**src/rtl/oam_dma.sv**
```systemverilog
// OAM DMA engine: copies BYTES bytes from a source RAM page into 16-bit OAM words.
// Reads are issued one per step and paired into words as they return.
module oam_dma #(
    parameter int BYTES = 160
) (
    input  logic        clk,
    input  logic        reset_n,
    input  logic        ce,
    input  logic        start,
    input  logic [7:0]  src_page,
    output logic [15:0] src_addr,
    output logic        src_rd,
    input  logic [7:0]  src_data,
    output logic [6:0]  oam_addr,
    output logic        oam_write,
    output logic [15:0] oam_d_in,
    output logic        busy,
    output logic        done
);

    localparam logic [8:0] K_BYTES = 9'(BYTES);
    localparam logic [8:0] K_LAST  = 9'(BYTES + 1);

    typedef enum logic {IDLE, RUN} state_t;

    state_t      state_q, state_d;
    logic [8:0]  k_q, k_d;
    logic [7:0]  page_q, page_d;
    logic [15:0] src_addr_q, src_addr_d;
    logic        src_rd_q, src_rd_d;
    logic        arrive_q, arrive_d;
    logic [7:0]  buf0_q, buf0_d;
    logic [7:0]  buf1_q, buf1_d;
    logic [1:0]  cnt_q, cnt_d;
    logic [7:0]  lo_q, lo_d;
    logic [6:0]  oam_addr_q, oam_addr_d;
    logic        oam_write_q, oam_write_d;
    logic [15:0] oam_d_in_q, oam_d_in_d;
    logic        busy_q, busy_d;
    logic        done_q, done_d;

    logic [8:0]  k_next;
    logic        consume;
    logic [7:0]  cap_byte;

    // Returned bytes land in a 2-deep buffer (arrive_q marks src_data valid this clk),
    // so a step always finds byte k-2 whatever the ce spacing; bypass when empty.
    always_comb begin
        state_d     = state_q;
        k_d         = k_q;
        page_d      = page_q;
        src_addr_d  = src_addr_q;
        src_rd_d    = 1'b0;
        arrive_d    = src_rd_q;
        buf0_d      = buf0_q;
        buf1_d      = buf1_q;
        cnt_d       = cnt_q;
        lo_d        = lo_q;
        oam_addr_d  = oam_addr_q;
        oam_write_d = 1'b0;
        oam_d_in_d  = oam_d_in_q;
        busy_d      = busy_q;
        done_d      = 1'b0;
        k_next      = k_q + 9'd1;
        consume     = 1'b0;
        cap_byte    = (cnt_q != 2'd0) ? buf0_q : src_data;

        if (start) begin
            state_d    = RUN;
            k_d        = '0;
            page_d     = src_page;
            src_addr_d = {src_page, 8'h00};
            src_rd_d   = 1'b1;
            arrive_d   = 1'b0;
            cnt_d      = 2'd0;
            lo_d       = 8'h00;
            busy_d     = 1'b1;
        end else if (state_q == RUN) begin
            if (k_q == K_LAST) begin
                state_d = IDLE;
                busy_d  = 1'b0;
                done_d  = 1'b1;
            end else if (ce) begin
                k_d = k_next;
                if (k_next < K_BYTES) begin
                    src_addr_d = {page_q, k_next[7:0]};
                    src_rd_d   = 1'b1;
                end
                if (k_next >= 9'd2) begin
                    consume = 1'b1;
                    if (k_next[0]) begin
                        oam_write_d = 1'b1;
                        oam_addr_d  = k_next[7:1] - 7'd1;
                        oam_d_in_d  = {cap_byte, lo_q};
                    end else begin
                        lo_d = cap_byte;
                    end
                end
            end

            if (consume && (cnt_q != 2'd0)) begin
                buf0_d = buf1_q;
                cnt_d  = cnt_q - 2'd1;
            end
            if (arrive_q && !(consume && (cnt_q == 2'd0))) begin
                if (cnt_d == 2'd0) begin
                    buf0_d = src_data;
                end else begin
                    buf1_d = src_data;
                end
                cnt_d = cnt_d + 2'd1;
            end
        end
    end

    always_ff @(posedge clk) begin
        if (!reset_n) begin
            state_q     <= IDLE;
            k_q         <= '0;
            page_q      <= '0;
            src_addr_q  <= '0;
            src_rd_q    <= 1'b0;
            arrive_q    <= 1'b0;
            buf0_q      <= '0;
            buf1_q      <= '0;
            cnt_q       <= '0;
            lo_q        <= '0;
            oam_addr_q  <= '0;
            oam_write_q <= 1'b0;
            oam_d_in_q  <= '0;
            busy_q      <= 1'b0;
            done_q      <= 1'b0;
        end else begin
            state_q     <= state_d;
            k_q         <= k_d;
            page_q      <= page_d;
            src_addr_q  <= src_addr_d;
            src_rd_q    <= src_rd_d;
            arrive_q    <= arrive_d;
            buf0_q      <= buf0_d;
            buf1_q      <= buf1_d;
            cnt_q       <= cnt_d;
            lo_q        <= lo_d;
            oam_addr_q  <= oam_addr_d;
            oam_write_q <= oam_write_d;
            oam_d_in_q  <= oam_d_in_d;
            busy_q      <= busy_d;
            done_q      <= done_d;
        end
    end

    assign src_addr  = src_addr_q;
    assign src_rd    = src_rd_q;
    assign oam_addr  = oam_addr_q;
    assign oam_write = oam_write_q;
    assign oam_d_in  = oam_d_in_q;
    assign busy      = busy_q;
    assign done      = done_q;

endmodule

```
**config.mk**
```make
export PLATFORM = asap7
export DESIGN_NAME = oam_dma
export DESIGN_NICKNAME = d
export VERILOG_FILES = /design/src/rtl/oam_dma.sv
export SDC_FILE = /design/constraint.sdc
export NUM_CORES = 1
export LEC_CHECK = 0
export BUFFER_PORTS_ARGS = -buffer_cell BUFx2_ASAP7_75t_R
export CAP_MARGIN = 30
export CORE_AREA = 1.5 1.5 19 12.2
export CORNER = BC
export CTS_BUF_LIST = BUFx2_ASAP7_75t_R
export DETAILED_ROUTE_END_ITERATION = 8
export DIE_AREA = 0 0 20.5 13.7
export SYNTH_ARGS = -nofsm -noshare
export SYNTH_HDL_FRONTEND = slang
export SYNTH_SLANG_ARGS = --single-unit
export TNS_END_PERCENT = 5
```
**constraint.sdc**
```tcl
# times in ps, capacitances in fF
create_clock -name clk -period 260 [get_ports clk]
set_clock_uncertainty 10 [all_clocks]
set_input_delay 26 -clock clk [delete_from_list [all_inputs] [get_ports clk]]
set_output_delay 26 -clock clk [all_outputs]
set_load 1 [all_outputs]
```
**asap7_excerpts/config.mk**
```make
# Some lines of asap7/config.mk
# A value set with ?= is a default, which the design's own settings replace.
export DONT_USE_CELLS          = *x1p*_ASAP7* *xp*_ASAP7*
export DONT_USE_CELLS          += SDF* ICG*
export IO_PLACER_H             ?= M4
export IO_PLACER_V             ?= M5
export MIN_ROUTING_LAYER       ?= M2
export MIN_CLK_ROUTING_LAYER   ?= M4
export MAX_ROUTING_LAYER       ?= M7
```
**asap7_excerpts/tech.lef**
```lef
# Some lines of asap7/lef/asap7_tech_1x_201209.lef
LAYER M2
  TYPE ROUTING ;
  DIRECTION HORIZONTAL ;
  WIDTH 0.018 ;
  PITCH 0.045 0.036 ;
END M2
LAYER M3
  TYPE ROUTING ;
  DIRECTION VERTICAL ;
  PITCH 0.036 ;
  WIDTH 0.018 ;
END M3
LAYER M4
  TYPE ROUTING ;
  DIRECTION HORIZONTAL ;
  PITCH 0.048 ;
  WIDTH 0.024 ;
END M4
LAYER M5
  TYPE ROUTING ;
  DIRECTION VERTICAL ;
  PITCH 0.048 ;
  WIDTH 0.024 ;
END M5
LAYER M6
  TYPE ROUTING ;
  DIRECTION HORIZONTAL ;
  PITCH 0.064 ;
  WIDTH 0.032 ;
END M6
LAYER M7
  TYPE ROUTING ;
  DIRECTION VERTICAL ;
  PITCH 0.064 ;
  WIDTH 0.032 ;
  TYPE ROUTING ;
  DIRECTION VERTICAL ;
END M7
# Some lines of asap7/lef/asap7sc7p5t_28_R_1x_220121a.lef
SITE asap7sc7p5t
  CLASS CORE ;
  SIZE 0.054 BY 0.270 ;
END asap7sc7p5t
```
**asap7_excerpts/setRC.tcl**
```tcl
# Some lines of asap7/setRC.tcl
# kohm/um and fF/um, for estimates until the routed wires are extracted.
set_layer_rc -layer M2 -resistance 4.62311E-02 -capacitance 1.84542E-01
set_layer_rc -layer M3 -resistance 3.63251E-02 -capacitance 1.53955E-01
set_layer_rc -layer M4 -resistance 2.03083E-02 -capacitance 1.89434E-01
set_layer_rc -layer M5 -resistance 1.93005E-02 -capacitance 1.71593E-01
set_layer_rc -layer M6 -resistance 1.18619E-02 -capacitance 1.76146E-01
set_layer_rc -layer M7 -resistance 1.25311E-02 -capacitance 1.47030E-01
set_wire_rc -signal -resistance 3.23151E-02 -capacitance 1.73323E-01
set_wire_rc -clock -resistance 5.13971E-02 -capacitance 1.44549E-01
```
**asap7_excerpts/cells.lib**
```liberty
/* Parts of the Liberty data used for synthesis and timing (excerpt, values as in the source). It
   holds, for a selection of cell families, the type with the most total area after synthesis (run
   1). Some cells of the worst setup path after layout (run 1) are included. Some of that path's
   arcs have their delay table, in full. Where several tables fit an arc's edges, the slowest sets
   its delay; tables that set no delay on this path are left out. Further tables are examples, with
   their first few index points only. Units and nominal conditions, the same in each file, are given
   once. Everything else is left out. */
/* asap7/lib/NLDM/asap7sc7p5t_OA_RVT_FF_nldm_211120.lib.gz */
library (asap7sc7p5t_OA_RVT_FF_nldm_211120) {
  delay_model : table_lookup;
  capacitive_load_unit (1,ff);
  leakage_power_unit : "1pW";
  time_unit : "1ps";
  voltage_unit : "1V";
  nom_temperature : 0;
  nom_voltage : 0.77;
  operating_conditions (PVT_0P77V_0C) {
    process : 1;
    temperature : 0;
    voltage : 0.77;
  }
  lu_table_template (delay_template_7x7_x1) {
    variable_1 : input_net_transition;
    variable_2 : total_output_net_capacitance;
  }
  cell (OA211x2_ASAP7_75t_R) {
    area : 0.11664;
    leakage_power () {
      value : 109.87;
    }
    pin (Y) {
      direction : output;
      function : "(A1 * B * C) + (A2 * B * C)";
      max_capacitance : 92.16;
      timing () {
        related_pin : "B";
        timing_sense : positive_unate;
        timing_type : combinational;
        when : "(A1 * !A2 * C)";
        cell_rise (delay_template_7x7_x1) {
          index_1 ("5, 10, 20, 40, 80, 160, 320");
          index_2 ("1.44, 2.88, 5.76, 11.52, 23.04, 46.08, 92.16");
          values ( \
            "19.9853, 22.859, 27.6357, 35.9594, 51.4934, 81.8854, 142.439", \
            "21.0047, 23.8775, 28.6563, 36.9866, 52.5196, 82.9174, 143.468", \
            "23.1398, 26.0131, 30.7879, 39.1017, 54.6335, 85.0333, 145.587", \
            "26.4805, 29.3783, 34.2161, 42.6223, 58.17, 88.5883, 149.136", \
            "31.1731, 34.1676, 39.0616, 47.5133, 63.1819, 93.7542, 154.264", \
            "36.3598, 39.571, 44.6272, 53.0895, 68.7343, 99.3143, 159.993", \
            "40.5788, 44.1709, 49.7275, 58.5501, 74.2858, 104.497, 165.414" \
          );
        }
      }
    }
    pin (A1) {
      direction : input;
      capacitance : 0.541166;
    }
    pin (A2) {
      direction : input;
      capacitance : 0.570419;
    }
    pin (B) {
      direction : input;
      capacitance : 0.437017;
    }
    pin (C) {
      direction : input;
      capacitance : 0.447261;
    }
  }
}
/* asap7/lib/NLDM/asap7sc7p5t_SIMPLE_RVT_FF_nldm_211120.lib.gz */
library (asap7sc7p5t_SIMPLE_RVT_FF_nldm_250407) {
  lu_table_template (delay_template_7x7) {
    variable_1 : input_net_transition;
    variable_2 : total_output_net_capacitance;
  }
  power_lut_template (power_template_7x7) {
    variable_1 : input_transition_time;
    variable_2 : total_output_net_capacitance;
  }
  cell (NAND2x1_ASAP7_75t_R) {
    area : 0.08748;
    cell_leakage_power : 73.0228;
    leakage_power () {
      value : 73.0228;
    }
    pin (Y) {
      direction : output;
      function : "(!A) + (!B)";
      max_capacitance : 46.08;
      internal_power () {
        related_pin : "B";
        rise_power (power_template_7x7) {
          index_1 ("5, 10");
          index_2 ("0.72, 1.44");
          values ( \
            "0.258992, 0.283162", \
            "0.236216, 0.257186" \
          );
        }
      }
    }
    pin (A) {
      direction : input;
      capacitance : 1.07898;
    }
    pin (B) {
      direction : input;
      capacitance : 1.08055;
    }
  }
  cell (OR3x2_ASAP7_75t_R) {
    area : 0.10206;
    pin (Y) {
      direction : output;
      function : "(A) + (B) + (C)";
      max_capacitance : 92.16;
      timing () {
        related_pin : "B";
        timing_sense : positive_unate;
        timing_type : combinational;
        cell_fall (delay_template_7x7) {
          index_1 ("5, 10, 20, 40, 80, 160, 320");
          index_2 ("1.44, 2.88, 5.76, 11.52, 23.04, 46.08, 92.16");
          values ( \
            "23.9023, 26.8267, 31.5432, 39.4717, 53.6361, 80.7003, 134.334", \
            "24.965, 27.8852, 32.607, 40.5387, 54.7085, 81.7863, 135.418", \
            "27.2098, 30.1221, 34.8466, 42.7785, 56.9524, 84.0419, 137.67", \
            "31.377, 34.3458, 39.1263, 47.0778, 61.2802, 88.3873, 141.991", \
            "37.87, 40.9262, 45.8467, 53.9963, 68.4202, 95.6369, 149.232", \
            "48.1023, 51.3454, 56.4928, 64.7899, 79.3269, 106.657, 160.408", \
            "64.4479, 68.0027, 73.5497, 82.2485, 97.0238, 124.364, 178.1" \
          );
        }
      }
    }
    pin (A) {
      direction : input;
      capacitance : 0.654571;
    }
    pin (B) {
      direction : input;
      capacitance : 0.613134;
    }
    pin (C) {
      direction : input;
      capacitance : 0.643408;
    }
  }
}
/* asap7/lib/NLDM/asap7sc7p5t_SEQ_RVT_FF_nldm_220123.lib */
library (asap7sc7p5t_SEQ_RVT_FF_nldm_220123) {
  power_lut_template (passive_power_template_7x1) {
    variable_1 : input_transition_time;
  }
  cell (DFFHQNx1_ASAP7_75t_R) {
    area : 0.2916;
    leakage_power () {
      value : 150.698;
    }
    pin (QN) {
      direction : output;
      function : "IQN";
      max_capacitance : 46.08;
    }
    pin (CLK) {
      direction : input;
      capacitance : 0.52201;
      internal_power () {
        when : "(!D * !QN)";
        fall_power (passive_power_template_7x1) {
          index_1 ("5, 10, 20");
          values ( \
            "0.729938, 0.724046, 0.718802" \
          );
        }
      }
    }
    pin (D) {
      direction : input;
      capacitance : 0.62135;
    }
    ff (IQN,IQNN) {
      clocked_on : "CLK";
      next_state : "!D";
    }
  }
}
```
## Cells and area after synthesis (run 1), for the excerpt's cell types

Instances and area:

| library cell | number | total area (µm²) |
|---|---|---|
| DFFHQNx1 | 88 | 25.661 |
| NAND2x1 | 73 | 6.386 |
| OA211x2 | 45 | 5.249 |
| OR3x2 | 1 | 0.102 |
| other types (27) | 279 | 25.690 |
| total | 486 | 63.088 |

## Worst setup path after layout (run 1), arc by arc

Loads are pin plus wire capacitance. Wire resistance can move a delay away from a plain table lookup.

- Path type: register -> register
- Clock arrival at the launching flip-flop: 51.8 ps

Arc by arc:

| library cell | arc | edges | wire delay to the input (ps) | input slew (ps) | load (fF) | cell delay (ps) |
|---|---|---|---|---|---|---|
| DFFHQNx1 | CLK -> QN | rise -> fall | 0.0 | 34.5 | 5.42 | 56.2 |
| AND2x2 | B -> Y | fall -> fall | 0.7 | 38.2 | 0.71 | 21.9 |
| AND5x1 | D -> Y | fall -> fall | 0.1 | 6.5 | 2.53 | 21.1 |
| OR4x1 | D -> Y | fall -> fall | 0.3 | 15.9 | 2.09 | 32.1 |
| OR3x2 | B -> Y | fall -> fall | 0.1 | 17.3 | 1.36 | 26.4 |
| BUFx6f | A -> Y | fall -> fall | 0.1 | 9.8 | 44.21 | 19.3 |
| NAND2x1 | B -> Y | fall -> rise | 27.5 | 92.0 | 0.64 | 18.8 |
| OA211x2 | B -> Y | rise -> rise | 0.1 | 20.5 | 0.75 | 21.8 |

- Data arrival time: 298.3 ps
- Required time: 293.3 ps
- Path slack: -5.0 ps

==> results of run 1 <==
## state kept, by name, summed over array words and instances, names as in the netlist, 2 cells and up
name / count
src_addr: 16
buf0_q: 8
oam_d_in: 16
lo_q: 8
oam_addr: 7
page_q: 8
cnt_q: 2
buf1_q: 8
k_q: 9
## placed cells by master, fill, tap and decap left out, types with 2 or more instances in the layout
cell and count:
OR2x2 6, CKINVDCx5p33 3, OA21x2 24, INVx1 62, BUFx2 107, NOR2x1 22
DFFHQNx1 86, XOR2x2 2, DFFHQNx2 2, XNOR2x2 9, OR5x1 2, AOI221x1 8
AOI21x1 4, NAND2x1 73, AO21x1 11, BUFx6f 2, OAI21x1 8, INVx3 2
AND5x1 3, AO32x1 9, OA211x2 45, AND2x2 17, AND3x1 15, OR4x1 4
BUFx3 29, AO222x2 8, OR3x1 20
## through the flow
stage	TNS [ps]	util	instances	hold slack (ps)
5_1_grt	0	0.401	669	1.01
3_5_place_dp	0	0.374	613	33.2
2_1_floorplan	0	-	486	20.6
6_report	-21.9	0.401	669	3.22
3_3_place_gp	0	0.374	613	33.5
4_1_cts	0	0.399	665	2.16
## how the worst max path moves through the flow
stage / from / end / slack, ps
global route: k_q[2] / buf0_q[3] / 0.7
floorplan: k_q[3] / oam_d_in[10] / 4
CTS: k_q[0] / buf0_q[2] / 0.2
finish: k_q[8] / oam_d_in[9] / -5
global placement: k_q[0] / buf0_q[6] / 11
detailed placement: k_q[5] / buf0_q[3] / 9
## metal layers
metal,vias to the layer above,track usage,part of all wire
M1,1845,-,-
M2,2407,0.145,0.48
M3,210,0.0913,0.41
M4,42,0.0245,0.079
M5,0,0.0140,0.028
M6,0,0,0
M7,-,0,0
## critical path, cell delays in order (launching register included)
cell      delay, ps
DFFHQNx1         56
AND2x2           22
AND5x1           21
OR4x1            32
OR3x2            26
BUFx6f           19
NAND2x1          19
OA211x2          22
## cell type report
class	instances	area [µm²]	area share
clock buffer	9	0.656	0.00891
clock inverter	7	1.27	0.0172
inverter	62	2.71	0.0368
multi-input combinational	296	31.1	0.422
sequential	88	25.7	0.349
tap	78	2.27	0.0309
timing repair buffer	129	9.97	0.135
## timing repair
action	in CTS	in global routing
hold buffers	36	0
setup endpoints to repair	6	8
hold endpoints to repair	42	0
pin swaps	0	3
setup buffers	0	4
gates resized for setup	1	3
## kinds of logic after synthesis
logic type	synth area share
flops	0.407
simple gates	0.238
buf+inv	0.101
xor+xnor	0.0280
compound gates	0.227
## where the power goes
part | switching, mW | internal (mW)
logic | 0.0513 | 0.0523
registers | 0.00837 | 0.520
clock network | 0.201 | 0.0690
## synth_stat cells
library cell / instances
OR4x1: 4
AOI211x1: 1
DFFHQNx1: 88
NAND3x1: 1
INVx1: 62
OAI21x1: 8
OR2x2: 6
BUFx12f: 1
AOI21x1: 4
OR3x1: 20
AND5x1: 3
NOR2x2: 1
NAND2x1: 73
XNOR2x2: 9
BUFx4f: 1
AO21x1: 11
AO32x1: 9
OA21x2: 24
OA211x2: 45
AO222x2: 8
NOR2x1: 22
BUFx3: 4
AND2x2: 17
BUFx2: 28
XOR2x2: 2
BUFx6f: 6
AND4x1: 2
AND3x1: 15
OR3x2: 1
AOI221x1: 8
OR5x1: 2
==> results.sh, run 1 <==
export IMPL_drtPass1Iterations=4
export IMPL_wl_m2_um=603
export IMPL_cts_buffer_depth=2
export IMPL_via_per_inst=6.73
export IMPL_gp_congestion=0.532
export IMPL_vias=4504
export IMPL_synth_cells=486
export IMPL_clockRootBuffer="BUFx2"
export IMPL_h_tree_depth=3
export IMPL_syn2layout_area_growth_pct=16.8
export IMPL_min_delay_start="start"
export IMPL_grt_usage=0.0557
export IMPL_period_share=1.02
export IMPL_fin_crit_ps=265
export IMPL_fp_dieW_um=20.5
export IMPL_yosys_top_cells_area="DFFHQNx1 41%, NAND2x1 10%, OA211x2 8.3%"
export IMPL_fmax_mhz=3770
export IMPL_gr_total_overflow=0
export IMPL_power_density_nw_per_um2=12200
export IMPL_worst_setup_path_type="reg -> reg"
export IMPL_pre_cts_ws_ps=9.38
export IMPL_cap_violations=0
export IMPL_r2r_cells=7
export IMPL_dieArea_um2=281
export IMPL_p_leak_nw=47.7
export IMPL_synth_nets=506
export IMPL_setup_viol=7
export IMPL_synth_area_um2=63.1
export IMPL_numCtsBuffers=9
export IMPL_routed_wl_um=1270
export IMPL_cts_tree="built"
export IMPL_grt_pass1_wl_um=2050
export IMPL_reg2reg_to="oam_d_in[9]"
export IMPL_wl_m4_um=100
export IMPL_worstSetupStartpointType="register"
export IMPL_ios=63
export IMPL_whs_endpoint="done"
export IMPL_grt_pass1_vias=4175
export IMPL_wl_m3_um=525
export IMPL_worst_slew_pin_slew_ps=95.8
export IMPL_final_nets=606
export IMPL_wl_per_cell_um=1.89
export IMPL_fill_cells=925
export IMPL_core_area_um2=184
export IMPL_cts_sink_count=88
export IMPL_hold_class="in -> reg"
export IMPL_port_buffers=62
export IMPL_final_design_area_no_fill_um2=73.7
export IMPL_drc=0
export IMPL_ys_ff_latch=88
export IMPL_crit_fanout=47
export IMPL_rsz0062_at_grt="no"
export IMPL_slew_headroom=0.701
export IMPL_netlist_area_leader_share=0.407
export IMPL_cp_arrival_ps=298
export IMPL_start_util=0.343
export IMPL_diodes=0
export IMPL_yosys_warnings=1
export IMPL_hpwlAfterDp_um=919
export IMPL_drt_initial_drc_count=112
export IMPL_ys_seq_area_frac=0.407
export IMPL_clk_pin_slew_ps=35
export IMPL_status="finished, violations left"
export IMPL_syn_mean_instance_area_um2=0.130
export IMPL_vdd_drop_max_uv=2970
export IMPL_r2r_start="k_q[8]"
export IMPL_critPathCaptureType="register"
export IMPL_setup_ws_ps=-5.03
export IMPL_power_mw=0.902
export IMPL_cp_required_ps=293
export IMPL_synth_distinct_cells=31
export IMPL_num_rows=39
export IMPL_r2r_slack_ps=-5
export IMPL_dieHeight_um=13.7
export IMPL_slew_viol_final=0
export IMPL_hold_viol_final=0
export IMPL_whs_path_depth=4
export IMPL_worstSkewPairLatency_ps=52
export IMPL_drive_gt1_frac=0.442
export IMPL_place_area_um2=68.7
export IMPL_ant_nets=0
export IMPL_grt_max_degree=48
export IMPL_yosys_area_top_type="DFFHQNx1"
export IMPL_violations="setup timing"
(Power assumes the default switching activity.)
==> run 2: changes to the inputs <==
Settings changed: CORE_AREA 1.5 1.5 19 12.2 to 1.5 1.5 16.9 11, DIE_AREA 0 0 20.5 13.7 to 0 0 18.4 12.5, PLACE_DENSITY set to 0.68, SLEW_MARGIN set to 10.
==> results.sh, run 2 (synthesis results as in run 1) <==
export IMPL_status="complete, no violations"
export IMPL_grt_usage=0.0674
export IMPL_via_per_inst=6.90
export IMPL_ant_nets=0
export IMPL_diodes=0
export IMPL_max_stage_delay_ps=56
export IMPL_final_nets=616
export IMPL_worstSetupStartpointType="register"
export IMPL_drt_initial_drc_count=96
export IMPL_critPathCaptureType="register"
export IMPL_seq_area_um2=25.7
export IMPL_slew_headroom=0.715
export IMPL_slew_viol_final=0
export IMPL_fill_cells=753
export IMPL_grt_pass1_vias=4272
export IMPL_cp_arrival_ps=291
export IMPL_worstPathCellList="AND2x2 -> AND5x1 -> OR4x2 -> OR3x2 -> BUFx6f -> NAND2x1 -> OA211x2"
export IMPL_port_buffers=62
export IMPL_vdd_drop_max_uv=3050
export IMPL_crit_family="simple AND/OR/NAND/NOR gates"
export IMPL_p_leak_nw=49.1
export IMPL_layout_commonest_cell="BUFx2"
export IMPL_holdWs_ps=5.30
export IMPL_gp_congestion=0.545
export IMPL_fp_dieW_um=18.4
export IMPL_numCtsBuffers=9
export IMPL_worstSkewPairLatency_ps=51
export IMPL_ios=63
export IMPL_setup_viol=0
export IMPL_worst_setup_path_type="reg -> reg"
export IMPL_grt_max_degree=36
export IMPL_hold_class="in -> reg"
export IMPL_multi_input_area_um2=31.1
export IMPL_core_area_um2=141
export IMPL_grt_pass1_wl_um=2040
export IMPL_clk_pin_slew_ps=35
export IMPL_cap_violations=0
export IMPL_fmax_mhz=3870
export IMPL_clockRootBuffer="BUFx2"
export IMPL_dieArea_um2=230
export IMPL_drc=0
export IMPL_drive_gt1_frac=0.458
export IMPL_r2r_slack_ps=2
export IMPL_final_cell_mix="112 x BUFx2, 82 x DFFHQNx1, 73 x NAND2x1"
export IMPL_slowest_stage="DFFHQNx2"
export IMPL_period_share=0.994
export IMPL_routed_wl_um=1270
export IMPL_hpwlAfterDp_um=885
export IMPL_hold_viol_final=0
export IMPL_h_tree_depth=3
export IMPL_cp_required_ps=293
export IMPL_cts_buffer_depth=2
export IMPL_drtPass1Iterations=2
export IMPL_power_mw=0.897
export IMPL_gr_total_overflow=0
export IMPL_num_rows=34
export IMPL_vias=4619
export IMPL_fin_crit_ps=258
export IMPL_start_util=0.448
export IMPL_syn2layout_area_growth_pct=17.1
export IMPL_crit_fanout=31
export IMPL_cts_sink_count=88
export IMPL_crit_buf_inv=1
export IMPL_worst_slew_pin_slew_ps=91.3
export IMPL_cts_tree="built"
export IMPL_power_density_nw_per_um2=12100
export IMPL_dieHeight_um=12.5
export IMPL_wl_per_cell_um=1.90
run 2: changes by cell type in the layout (fill, tap and decap cells not counted), moves of 2 or more:
cell | before | now
INVx4 | 0 | 2
BUFx2 | 107 | 112
BUFx3 | 29 | 33
DFFHQNx1 | 86 | 82
CKINVDCx5p33 | 3 | 1
BUFx6f | 2 | 4
DFFHQNx2 | 2 | 6
run 2: final timing paths:
kind / from / end / depth (start not counted)
worst max-delay path: k_q[6] / oam_d_in[6] / 7
worst min register to register: src_rd / arrive_q / 2
worst min-delay path: reset_n / page_q[2] / 3
worst max register to register: k_q[6] / oam_d_in[6] / 7
run 2: where the power goes:
group / total (mW) / internal (mW) / switching, mW
clock: 0.262 / 0.0687 / 0.194
combinational: 0.106 / 0.0539 / 0.0519
sequential: 0.529 / 0.520 / 0.00825
total: 0.897 / 0.643 / 0.254
run 2: layout make-up:
type | instances | area share
timing repair buffer | 139 | 0.148
sequential | 88 | 0.348
tap | 68 | 0.0268
inverter | 62 | 0.0367
clock inverter | 6 | 0.0101
multi-input combinational | 296 | 0.421
clock buffer | 10 | 0.00986
run 2: what timing repair did:
| action | in CTS | in global routing |
|---|---|---|
| gates resized for setup | 1 | 7 |
| endpoints found under the setup margin | 30 | 36 |
| setup buffers | 0 | 9 |
| hold buffers | 40 | 0 |
| endpoints found under the hold margin | 34 | 0 |
| pin swaps | 0 | 3 |
run 2: through the flow:
step / utilization / setup WS (ps) / area, µm² / instances / TNS (ps)
4_1_cts: 0.518 / 1.30 / 72.9 / 660 / 0
2_1_floorplan: - / 4.42 / 63.1 / 486 / 0
5_1_grt: 0.525 / -0.587 / 73.9 / 669 / -0.587
3_3_place_gp: 0.487 / 0.618 / 68.5 / 604 / 0
3_5_place_dp: 0.487 / -2.72 / 68.5 / 604 / -31.8
6_report: 0.525 / 1.66 / 73.9 / 669 / 0
run 2: metal layers:
layer  global-route usage  wire length [µm]
M7                      0                 0
M3                  0.116               531
M5                 0.0180                44
M6                      0                 0
M2                  0.170               580
M4                 0.0252               111
run 2: tightest hold or removal path, cell delays in order:
cell	delay (ps)
BUFx2	10
BUFx2	25
OA21x2	18
